[src/rtl/lfsr_pkg.sv]
// Shared LFSR constants and the generic next-state function.
package lfsr_pkg;

  // Widest state the generic next-state function supports.
  localparam int unsigned MaxWidth = 32;

  // Maximal-length tap masks (polynomial without its top term) and default seeds.
  localparam logic [7:0]  Taps8  = 8'h1D;         // x^8+x^4+x^3+x^2+1
  localparam logic [7:0]  Seed8  = 8'h01;
  localparam logic [15:0] Taps16 = 16'h6801;      // x^16+x^14+x^13+x^11+1
  localparam logic [15:0] Seed16 = 16'h0001;
  localparam logic [31:0] Taps32 = 32'h0040_0007; // x^32+x^22+x^2+x^1+1
  localparam logic [31:0] Seed32 = 32'h0000_0001;

  // Right-shifting next state for a width-bit register held in the low bits of q.
  function automatic logic [MaxWidth-1:0] lfsr_nxt(input logic [MaxWidth-1:0] q,
                                                   input logic [MaxWidth-1:0] taps,
                                                   input int unsigned         width,
                                                   input logic                galois);
    logic [MaxWidth-1:0] mask;
    logic [MaxWidth-1:0] qm;
    logic [MaxWidth-1:0] nxt;
    logic                fb;
    mask = (width >= MaxWidth) ? '1 : ((MaxWidth'(1) << width) - MaxWidth'(1));
    qm   = q & mask;
    if (galois) begin
      nxt = (qm >> 1) ^ ({MaxWidth{qm[0]}} & taps);
    end else begin
      fb  = ^(qm & taps);
      nxt = (qm >> 1) | (MaxWidth'(fb) << (width - 1));
    end
    return nxt & mask;
  endfunction

endpackage

[src/rtl/lfsr_step.sv]
// Combinational LFSR step: next value plus all-zero detect.
module lfsr_step
  import lfsr_pkg::*;
#(
  parameter int unsigned      WIDTH  = 8,
  parameter logic [WIDTH-1:0] TAPS   = 8'h1D,
  parameter bit               GALOIS = 1'b0
) (
  input  logic [WIDTH-1:0] q,
  output logic [WIDTH-1:0] nxt,
  output logic             is_zero
);

  logic [MaxWidth-1:0] nxt_ext;
  logic                unused_nxt_hi;

  // Evaluate the shared next-state function on the zero-extended state.
  always_comb begin
    nxt_ext = lfsr_nxt(MaxWidth'(q), MaxWidth'(TAPS), WIDTH, GALOIS);
  end

  assign nxt           = nxt_ext[WIDTH-1:0];
  assign is_zero       = (q == '0);
  // Upper bits are always zero for narrow widths.
  assign unused_nxt_hi = ^nxt_ext;

endmodule

[src/rtl/lfsr_gen.sv]
// Parametrised LFSR with load, single step, burst runs and lock-up recovery.
module lfsr_gen
  import lfsr_pkg::*;
#(
  parameter int unsigned      WIDTH  = 8,
  parameter logic [WIDTH-1:0] TAPS   = 8'h1D,
  parameter logic [WIDTH-1:0] SEED   = 8'h01,
  parameter bit               GALOIS = 1'b0,
  parameter int unsigned      CNT_W  = 16
) (
  input  logic             clk,
  input  logic             rst,
  input  logic             load,
  input  logic [WIDTH-1:0] din,
  input  logic             en,
  input  logic             start,
  input  logic [CNT_W-1:0] run_len,
  output logic [WIDTH-1:0] dout,
  output logic             busy,
  output logic             done,
  output logic             lockup_fix,
  output logic [CNT_W-1:0] step_cnt
);

  logic [WIDTH-1:0] state_q, state_d;
  logic             busy_q, busy_d;
  logic             done_q, done_d;
  logic             fix_q, fix_d;
  logic [CNT_W-1:0] cnt_q, cnt_d;
  logic [CNT_W-1:0] rem_q, rem_d;

  logic [WIDTH-1:0] nxt;
  logic             is_zero;

  lfsr_step #(
    .WIDTH (WIDTH),
    .TAPS  (TAPS),
    .GALOIS(GALOIS)
  ) u_step (
    .q      (state_q),
    .nxt    (nxt),
    .is_zero(is_zero)
  );

  // Control priority: load > burst step > start > en; pulses default low.
  always_comb begin
    state_d = state_q;
    busy_d  = busy_q;
    done_d  = 1'b0;
    fix_d   = 1'b0;
    cnt_d   = cnt_q;
    rem_d   = rem_q;
    if (load) begin
      state_d = din;
      cnt_d   = '0;
      busy_d  = 1'b0;
      rem_d   = '0;
    end else if (busy_q) begin
      state_d = is_zero ? SEED : nxt;
      fix_d   = is_zero;
      cnt_d   = cnt_q + CNT_W'(1);
      rem_d   = rem_q - CNT_W'(1);
      if (rem_q == CNT_W'(1)) begin
        busy_d = 1'b0;
        done_d = 1'b1;
      end
    end else if (start) begin
      // Accept edge only latches the length; steps follow on later edges.
      rem_d  = run_len;
      busy_d = (run_len != '0);
      done_d = (run_len == '0);
    end else if (en) begin
      state_d = is_zero ? SEED : nxt;
      fix_d   = is_zero;
      cnt_d   = cnt_q + CNT_W'(1);
    end
  end

  // State registers with synchronous reset.
  always_ff @(posedge clk) begin
    if (rst) begin
      state_q <= SEED;
      busy_q  <= 1'b0;
      done_q  <= 1'b0;
      fix_q   <= 1'b0;
      cnt_q   <= '0;
      rem_q   <= '0;
    end else begin
      state_q <= state_d;
      busy_q  <= busy_d;
      done_q  <= done_d;
      fix_q   <= fix_d;
      cnt_q   <= cnt_d;
      rem_q   <= rem_d;
    end
  end

  assign dout       = state_q;
  assign busy       = busy_q;
  assign done       = done_q;
  assign lockup_fix = fix_q;
  assign step_cnt   = cnt_q;

endmodule

[config.mk]
export PLATFORM = asap7
export DESIGN_NAME = lfsr_gen
export DESIGN_NICKNAME = d
export VERILOG_FILES = /design/src/rtl/lfsr_pkg.sv /design/src/rtl/lfsr_step.sv /design/src/rtl/lfsr_gen.sv
export SDC_FILE = /design/constraint.sdc
export NUM_CORES = 1
export LEC_CHECK = 0
export BUFFER_PORTS_ARGS = -buffer_cell BUFx2_ASAP7_75t_R
export CAP_MARGIN = 40
export CORE_MARGIN = 1
export CORE_UTILIZATION = 56
export CORNER = BC
export CTS_CLUSTER_SIZE = 28
export DETAILED_ROUTE_END_ITERATION = 8
export HOLD_SLACK_MARGIN = 3.0
export PLACE_DENSITY = 0.87
export SYNTH_ARGS = -nofsm -noshare
export SYNTH_HDL_FRONTEND = slang
export SYNTH_HIERARCHICAL = 1
export SYNTH_MINIMUM_KEEP_SIZE = 0
export SYNTH_SLANG_ARGS = --single-unit
[constraint.sdc]
# times in ps, capacitances in fF
create_clock -name clk -period 195 [get_ports clk]
set_input_delay 9.75 -clock clk [delete_from_list [all_inputs] [get_ports clk]]
set_output_delay 9.75 -clock clk [all_outputs]
set_load 1 [all_outputs]
## Yosys cells after proc, flatten, opt, wreduce, memory -nomap -nowiden

Index checks and enable logic that the tools add are counted.

| cells by class | value |
|---|---|
| $add $sub $neg | 2 |
| eq/ne operators | 3 |
| muxes and demuxes | 19 |
| bitwise gates (word level) | 1 |
| reductions and logical operators | 10 |

Operator list:

| kind | count |
|---|---|
| two-way mux 16 bit | 5 |
| two-way mux 8 bit | 5 |
| XOR reduction 32 bit | 1 |
| adder 16 x 1 -> 16 bit, second input constant | 1 |
| equality test 16 x 1 -> 1 bit, second input constant | 1 |
| zero test 16 bit | 1 |
| nonzero test 16 bit | 1 |
| subtractor 16 x 1 -> 16 bit, second input constant | 1 |
| two-way mux 1 bit | 9 |
| zero test 8 bit | 1 |
| bitwise OR 7 x 8 -> 8 bit | 1 |
| AND reduction 2 bit | 2 |
| nonzero test 2 bit | 2 |
| != test 3 x 2 -> 1 bit, second input constant | 1 |
| nonzero test 3 bit | 1 |
| != test 2 x 1 -> 1 bit, second input constant | 1 |
| OR reduction 2 bit | 1 |

| word-level totals | value |
|---|---|
| register bits | 43 |
| input bits | 29 |
| output and inout bits | 27 |

## Longest topological paths before layout

Gate-level depths: netlist of run 1.

| logic depth | value |
|---|---|
| word-level depth | 7 |
| depth in mapped cells | 7 |

## Hierarchy

The synthesis of run 1 kept the hierarchy.

Modules (own cells, without submodules):

| module | instances | cells each | area an instance (sq um) | sequential area each (sq um) |
|---|---|---|---|---|
| lfsr_gen | 1 | 292 | 35.050 | 12.539 |
| lfsr_step | 1 | 13 | 1.385 | 0.000 |

## Worst setup path before layout of run 1

OpenSTA, ideal clock, no wires.

| path | value |
|---|---|
| path type | register to register |
| start | register rem_q[1] |
| end | register rem_q[12] |
| library setup time | 15.1 ps |
| arrival | 167.8 ps |
| required time | 179.9 ps |
| slack | 12.1 ps |
| cell stages (with the launch flop) | 6 |
| period minus slack after synthesis | 182.9 ps |
| path through | DFFHQNx1 AND4x2 AND4x1 AND5x1 AO21x1 OA21x2 |

| on the way | value |
|---|---|
| cells in the longest elaborated chain, start to end | 2 |

RTL lines:

| what | RTL line | source |
|---|---|---|
| start: declaration | lfsr_gen.sv:30 | `logic [CNT_W-1:0] rem_q, rem_d;` |
| start signal: assignment | lfsr_gen.sv:94 | `rem_q <= rem_d;` |
| subtractor 16 x 1 -> 16 bit | lfsr_gen.sv:62 | `rem_d = rem_q - CNT_W'(1);` |
| two-way mux 16 bit | lfsr_gen.sv:58 | `end else if (busy_q) begin` |

No other way between the ends.
A chain may end at the register's enable or synchronous reset.

## Worst setup path in the final report of run 1

| path | value |
|---|---|
| start | register busy_q, in the netlist busy |
| end | register state_q[1], in the netlist dout[1] |

| on the way | value |
|---|---|
| cells in the longest elaborated chain, start to end | 2 |
| elaborated cells on any way between the ends | 5 |

RTL lines:

| what | RTL line | source |
|---|---|---|
| start: declaration | lfsr_gen.sv:26 | `logic busy_q, busy_d;` |
| start signal: assignment | lfsr_gen.sv:90 | `busy_q <= busy_d;` |
| != test 3 x 2 -> 1 bit (no line) (tied with other cells) | -- |  |
| AND reduction 2 bit (no line) / two-way mux 8 bit (equally long branches) | -- |  |
| end signal: assignment | lfsr_gen.sv:89 | `state_q <= state_d;` |
| end: declaration | lfsr_gen.sv:25 | `logic [WIDTH-1:0] state_q, state_d;` |

Parallel ways exist; a longest one is shown, timed or not.

==> flow_summary_export.csv, run 1 <==
group,metric,value,unit
timing,fmax,5360,MHz
clock_tree,htree_num_levels,2,
setup_path,crit_required,232,ps
floorplan,fp-row-count,29,
setup_path,end_kind,"flop",
power_and_ir_drop,power_switching,214,uW
synthesis,avgSynthCellArea,0.119,sq um
power_and_ir_drop,power.density,16400,nW/um^2
finish,final_area,45.2,sq um
clock_tree,root_buffer,"BUFx2",
power_and_ir_drop,p_sw_share,28.9,%
drt,routed_via_density,6.65,
setup_path,startpoint_type,"flop",
drt,routedWlPerCell,1.62,um
floorplan,die_w,10.1,um
clock_tree,clock_latency,42,ps
floorplan,die_area,101,sq um
finish,fin_cells,457,
finish,final-seq-area,12.5,sq um
timing,final.min_clock_period,187,ps
grt,grt_max_degree,18,
finish,drive_gt1_share,46.6,%
timing,tightest_slew,55.7,ps
clock_tree,cts.sinks,43,
grt,grt_pass1_vias,2968,
power_and_ir_drop,p_seq_share,47.7,%
clock_tree,clk_pin_slew_worst_paths,31,ps
finish,final_util,72.2,%
power_and_ir_drop,pwr-share-clk,26.7,%
clock_tree,clk_path_buf_depth,2,
floorplan,fp.dieH,10.1,um
synthesis,syn_inst,305,
min_path,worstHoldPathType,"primary input to flop",
finish,syn2layout_area_growth,24.0,%
timing,tns,0,ps
drt,num_vias,3041,
place,gp_congestion,0.558,
clock_tree,cts_tree,"done",
timing,holdWs,3.46,ps
timing,skew,4.18,ps
grt,grt_pass1_wl,1230,um
synthesis,syn-cell-area,36.4,sq um
floorplan,ioPinCount,56,
timing,fin_crit_sh,95.7,%
floorplan,core_area,62.6,sq um
synthesis,ys_warn_count,33,
finish,n_antenna_cell,0,
grt,overflow,0,
synthesis,yosysSeqAreaShare,34.4,%
run,drv_cap,0,
drt,drt_iter0_markers,51,
synthesis,synth.distinct_cells,36,
place,portBuffers,55,
timing,hold_violations,0,
power_and_ir_drop,power_frac_comb,25.6,%
finish,final_nets,427,
timing,rsz0062_at_grt,"false",
finish,fillCellCount,317,
timing,setup_viol,0,
timing,maxSlewHeadroom,82.6,%
timing,final-max-slew-violation-count,0,
synthesis,ys_ff_latch,43,
floorplan,start_util,58.2,%
drt,routed_wl,739,um
drt,ant_nets,0,
power_and_ir_drop,ir_worst_vdd,5030,uV
power_and_ir_drop,internal-power,526,uW
setup_path,worstPathMaxFanout,11,
clock_tree,cts_resized,0,
setup_path,arrival,224,ps
place,hpwl,546,um
synthesis,synth.net_count,334,
setup_path,worstSetupPathType,"flop to flop",
place,placed_cells,415,
place,dpl-instance-area,41.9,sq um
drt,drt_pre_antenna_iters,4,
finish,multi_input_area,19.4,sq um
grt,groute.usage.overall,9.31,%
clock_tree,cts_buffers,5,
power_and_ir_drop,leakagePower,28.7,nW
run_status,status,"finished, final reports clean",
drt,drc,0,
## sequential cells by signal, indices dropped and copies added (netlist names)
| register | cells |
|---|---|
| lockup_fix | 1 |
| step_cnt | 16 |
| dout | 8 |
| rem_q | 16 |
| busy | 1 |
| done | 1 |
## worst paths after layout
path                                   start           end  slack (ps)  cells after the start
worst min register to register  step_cnt[15]  step_cnt[15]          50                      2
worst max-delay path                    busy       dout[1]           8                      7
worst min-delay path              run_len[0]          done           3                      4
worst max register to register          busy       dout[1]           8                      7
## logic make-up (layout without fill, tap and decap cells)
| kind of cell | after synthesis | count (layout) | share of synthesized area, % |
|---|---|---|---|
| AO/OA/AOI/OAI | 67 | 67 | 21.2 |
| XOR/XNOR | 12 | 12 | 5.40 |
| buffers and inverters | 80 | 174 | 12.3 |
| flip-flops | 43 | 43 | 34.4 |
| AND/OR/NAND/NOR | 103 | 103 | 26.7 |
## routing by layer
metal	wire [um]	track usage (%)
M2	258	18.5
M3	375	20.1
M4	68	3.16
M5	36	3.38
M6	0	0
M7	0	0
## worst max-delay path, cell delays in order (launching register included)
cell      delay [ps]
DFFHQNx1          47
INVx3             14
AOI21x1           18
BUFx3             26
OR3x1             22
OA211x2           26
AOI211x1          11
BUFx2             16
## synth_stat cells, drive strengths merged
library cell | n | area, sq um
AND2 | 20 | 1.75
AND3 | 14 | 1.25
AND4 | 9 | 0.933
AND5 | 3 | 0.350
AO21 | 16 | 1.40
AO221 | 1 | 0.146
AO32 | 1 | 0.117
AOI21 | 2 | 0.233
AOI211 | 8 | 1.40
AOI22 | 2 | 0.292
BUF | 21 | 1.78
DFFHQN | 43 | 12.5
INV | 59 | 2.71
NAND2 | 11 | 0.962
NAND3 | 1 | 0.160
NOR2 | 7 | 0.671
OA21 | 12 | 1.22
OA211 | 19 | 2.22
OAI21 | 6 | 0.700
OR2 | 3 | 0.262
OR3 | 21 | 1.85
OR4 | 9 | 0.933
OR5 | 5 | 0.583
XNOR2 | 11 | 1.81
XOR2 | 1 | 0.160
## per-stage QoR
step / worst slack, ps / total power, mW
5_1_grt: 1.24 / 0.757
2_1_floorplan: 12.1 / 0.506
3_3_place_gp: 18.1 / 0.535
4_1_cts: 9.73 / 0.738
3_5_place_dp: 14.8 / 0.537
6_report: 8.32 / 0.740
## final cells by class
class	count	area share, %
Inverter	59	6.00
Tap cell	58	3.74
Multi-Input combinational cell	182	42.9
Clock buffer	6	1.32
Sequential cell	43	27.8
Timing Repair Buffer	107	17.8
Clock inverter	2	0.387
## power by group through the flow
| stage | combinational [mW] | sequential [mW] | clock (mW) |
|---|---|---|---|
| finish | 0.190 | 0.353 | 0.197 |
| global route | 0.196 | 0.354 | 0.207 |
| CTS | 0.188 | 0.353 | 0.198 |
| detailed placement | 0.171 | 0.365 | 0 |
| global placement | 0.170 | 0.365 | 0 |
| floorplan | 0.140 | 0.366 | 0 |
## layout by cell type (no fill, tap or decap), types with 11 or more instances in the layout
| cell type | instances |
|---|---|
| NAND2x1 | 11 |
| AO21x1 | 16 |
| BUFx3 | 18 |
| DFFHQNx1 | 43 |
| AND3x1 | 12 |
| AND2x2 | 20 |
| BUFx2 | 94 |
| INVx1 | 57 |
| OR3x1 | 20 |
| OA21x2 | 12 |
| OA211x2 | 19 |
## what timing repair did
action / in CTS / in global routing
hold buffers: 34 / 0
hold endpoints to repair: 16 / 0
endpoints found under the setup margin: 0 / 0
setup buffers: 0 / 0
No activity file was read; power rests on OpenSTA's default activity.
==> inputs of run 2 (changes only) <==
--- a/config.mk
+++ b/config.mk
@@ -10,6 +10,7 @@
 export CORE_MARGIN = 1
 export CORE_UTILIZATION = 56
 export CORNER = BC
+export CTS_BUF_LIST = BUFx16f_ASAP7_75t_R
 export CTS_CLUSTER_SIZE = 28
 export DETAILED_ROUTE_END_ITERATION = 8
 export HOLD_SLACK_MARGIN = 3.0
==> run 2 against run 1 <==
Sequential share of layout area grew 0.20 points. Combinational power fell by 5%. Total power grew 25%. Final area down 0.71%. Die area stayed put. Cell count decreased by 4.2%. Largest cell class unchanged. Largest power group is now clock.
==> flow_summary_export.csv, run 2 (synthesis gave the netlist of run 1 again) <==
group,metric,value,unit
place,dpl_worst_slack,14.8,ps
drt,wl_m4,73,um
drt,wl_m2,253,um
drt,routed_via_density,6.81,
grt,grt_pass1_wl,1220,um
drt,dr.max_layer_used,"M5",
timing,tns,0,ps
timing,tightest_slew,55.6,ps
finish,fillCellCount,314,
finish,final-seq-area,12.5,sq um
drt,ant_nets,0,
setup_path,worstPathMaxFanout,11,
setup_path,end_kind,"flop",
timing,setup_viol,0,
setup_path,arrival,209,ps
timing,skew,2.86,ps
drt,routedWlPerCell,1.69,um
floorplan,die_w,10.1,um
setup_path,worstSetupPathType,"flop to flop",
drt,drc,0,
floorplan,fp-row-count,29,
grt,grt_max_degree,18,
finish,final_nets,408,
floorplan,start_util,58.2,%
floorplan,fp.dieH,10.1,um
timing,fin_crit_sh,94.6,%
clock_tree,cts_tree,"done",
timing,hold_violations,0,
grt,grt_pass1_vias,2876,
finish,multi_input_area,19.4,sq um
run_status,status,"finished, final reports clean",
drt,routed_wl,739,um
place,hpwl,546,um
run,drv_cap,0,
power_and_ir_drop,ir_worst_vdd,7990,uV
finish,final_cell_mix,"BUFx2, INVx1, DFFHQNx1, OR3x1, AND2x2",
clock_tree,cts_resized,0,
drt,drt_pre_antenna_iters,4,
drt,wl_m3,372,um
grt,groute.usage.overall,9.30,%
floorplan,die_area,101,sq um
finish,mostFrequentLayoutCell,"BUFx2",
drt,drt_iter0_markers,67,
place,gp_congestion,0.558,
place,placed_cells,415,
finish,drive_gt1_share,43.9,%
finish,fin_cells,438,
timing,final.min_clock_period,184,ps
min_path,worstHoldPathType,"primary input to flop",
timing,final-max-slew-violation-count,0,
clock_tree,cts_buffers,5,
clock_tree,root_buffer,"BUFx16f",
grt,overflow,0,
drt,num_vias,2981,
timing,rsz0062_at_grt,"false",
clock_tree,postCtsHoldBufs,15,
floorplan,ioPinCount,56,
floorplan,core_area,62.6,sq um
place,portBuffers,55,
clock_tree,htree_num_levels,2,
finish,syn2layout_area_growth,23.1,%
clock_tree,clk_path_buf_depth,2,
clock_tree,clock_latency,33,ps
finish,n_antenna_cell,0,
timing,fmax,5420,MHz
timing,maxSlewHeadroom,82.6,%
clock_tree,clk_pin_slew_worst_paths,9,ps
clock_tree,postCtsSetupBuffers,0,
setup_path,startpoint_type,"flop",
setup_path,crit_required,220,ps
power_and_ir_drop,leakagePower,29.0,nW
timing,setup_ws,10.6,ps
clock_tree,cts.sinks,43,
power_and_ir_drop,power.density,20600,nW/um^2
-- run 2: changes by cell type in the layout (fill, tap and decap cells not counted), sizes merged --
cell,delta
BUF,-20
INV,+1
-- run 2: layer usage --
layer  up-vias  track usage, %
M7           -               0
M6           0               0
M5           0            3.72
M4          53            3.12
M3         209            19.7
M2        1546            18.5
M1        1173               -
-- run 2: metrics by stage --
| step | hold slack [ps] | util, % | instance area (sq um) | power, mW |
|---|---|---|---|---|
| after floorplan | 15.6 | - | 36.4 | 0.506 |
| after global placement | 28.1 | 67.0 | 41.9 | 0.535 |
| after detailed placement | 28.6 | 67.0 | 41.9 | 0.537 |
| after CTS | 8.90 | 71.7 | 44.9 | 0.924 |
| after global routing | 8.49 | 71.7 | 44.9 | 0.941 |
| final | 9.12 | 71.7 | 44.9 | 0.924 |
-- run 2: final timing paths --
kind / from / slack [ps] / cells past startpoint / end
hold reg to reg: step_cnt[15] / 49 / 2 / step_cnt[15]
setup / recovery: busy / 11 / 7 / dout[7]
hold / removal: din[0] / 9 / 3 / dout[0]
setup reg to reg: busy / 11 / 7 / dout[7]
-- run 2: layout make-up --
| cell class | count | share of cell area [%] |
|---|---|---|
| timing repair buffer | 88 | 14.9 |
| tap | 58 | 3.77 |
| clock inverter | 3 | 0.520 |
| multi-input combinational | 182 | 43.3 |
| sequential | 43 | 27.9 |
| inverter | 59 | 6.04 |
| clock buffer | 5 | 3.57 |
-- run 2: where the power goes --
| part | internal (mW) | switching, mW | leakage, nW |
|---|---|---|---|
| clock network | 0.242 | 0.145 | 1.79 |
| logic | 0.0969 | 0.0839 | 20.2 |
| registers | 0.349 | 0.00805 | 7.01 |
-- run 2: worst max-delay path: stages (launching register included) --
cell	delay, ps
DFFHQNx1	42
INVx3	15
AOI21x1	19
BUFx3	26
OR3x1	22
OA211x2	26
AOI211x1	10
BUFx2	15
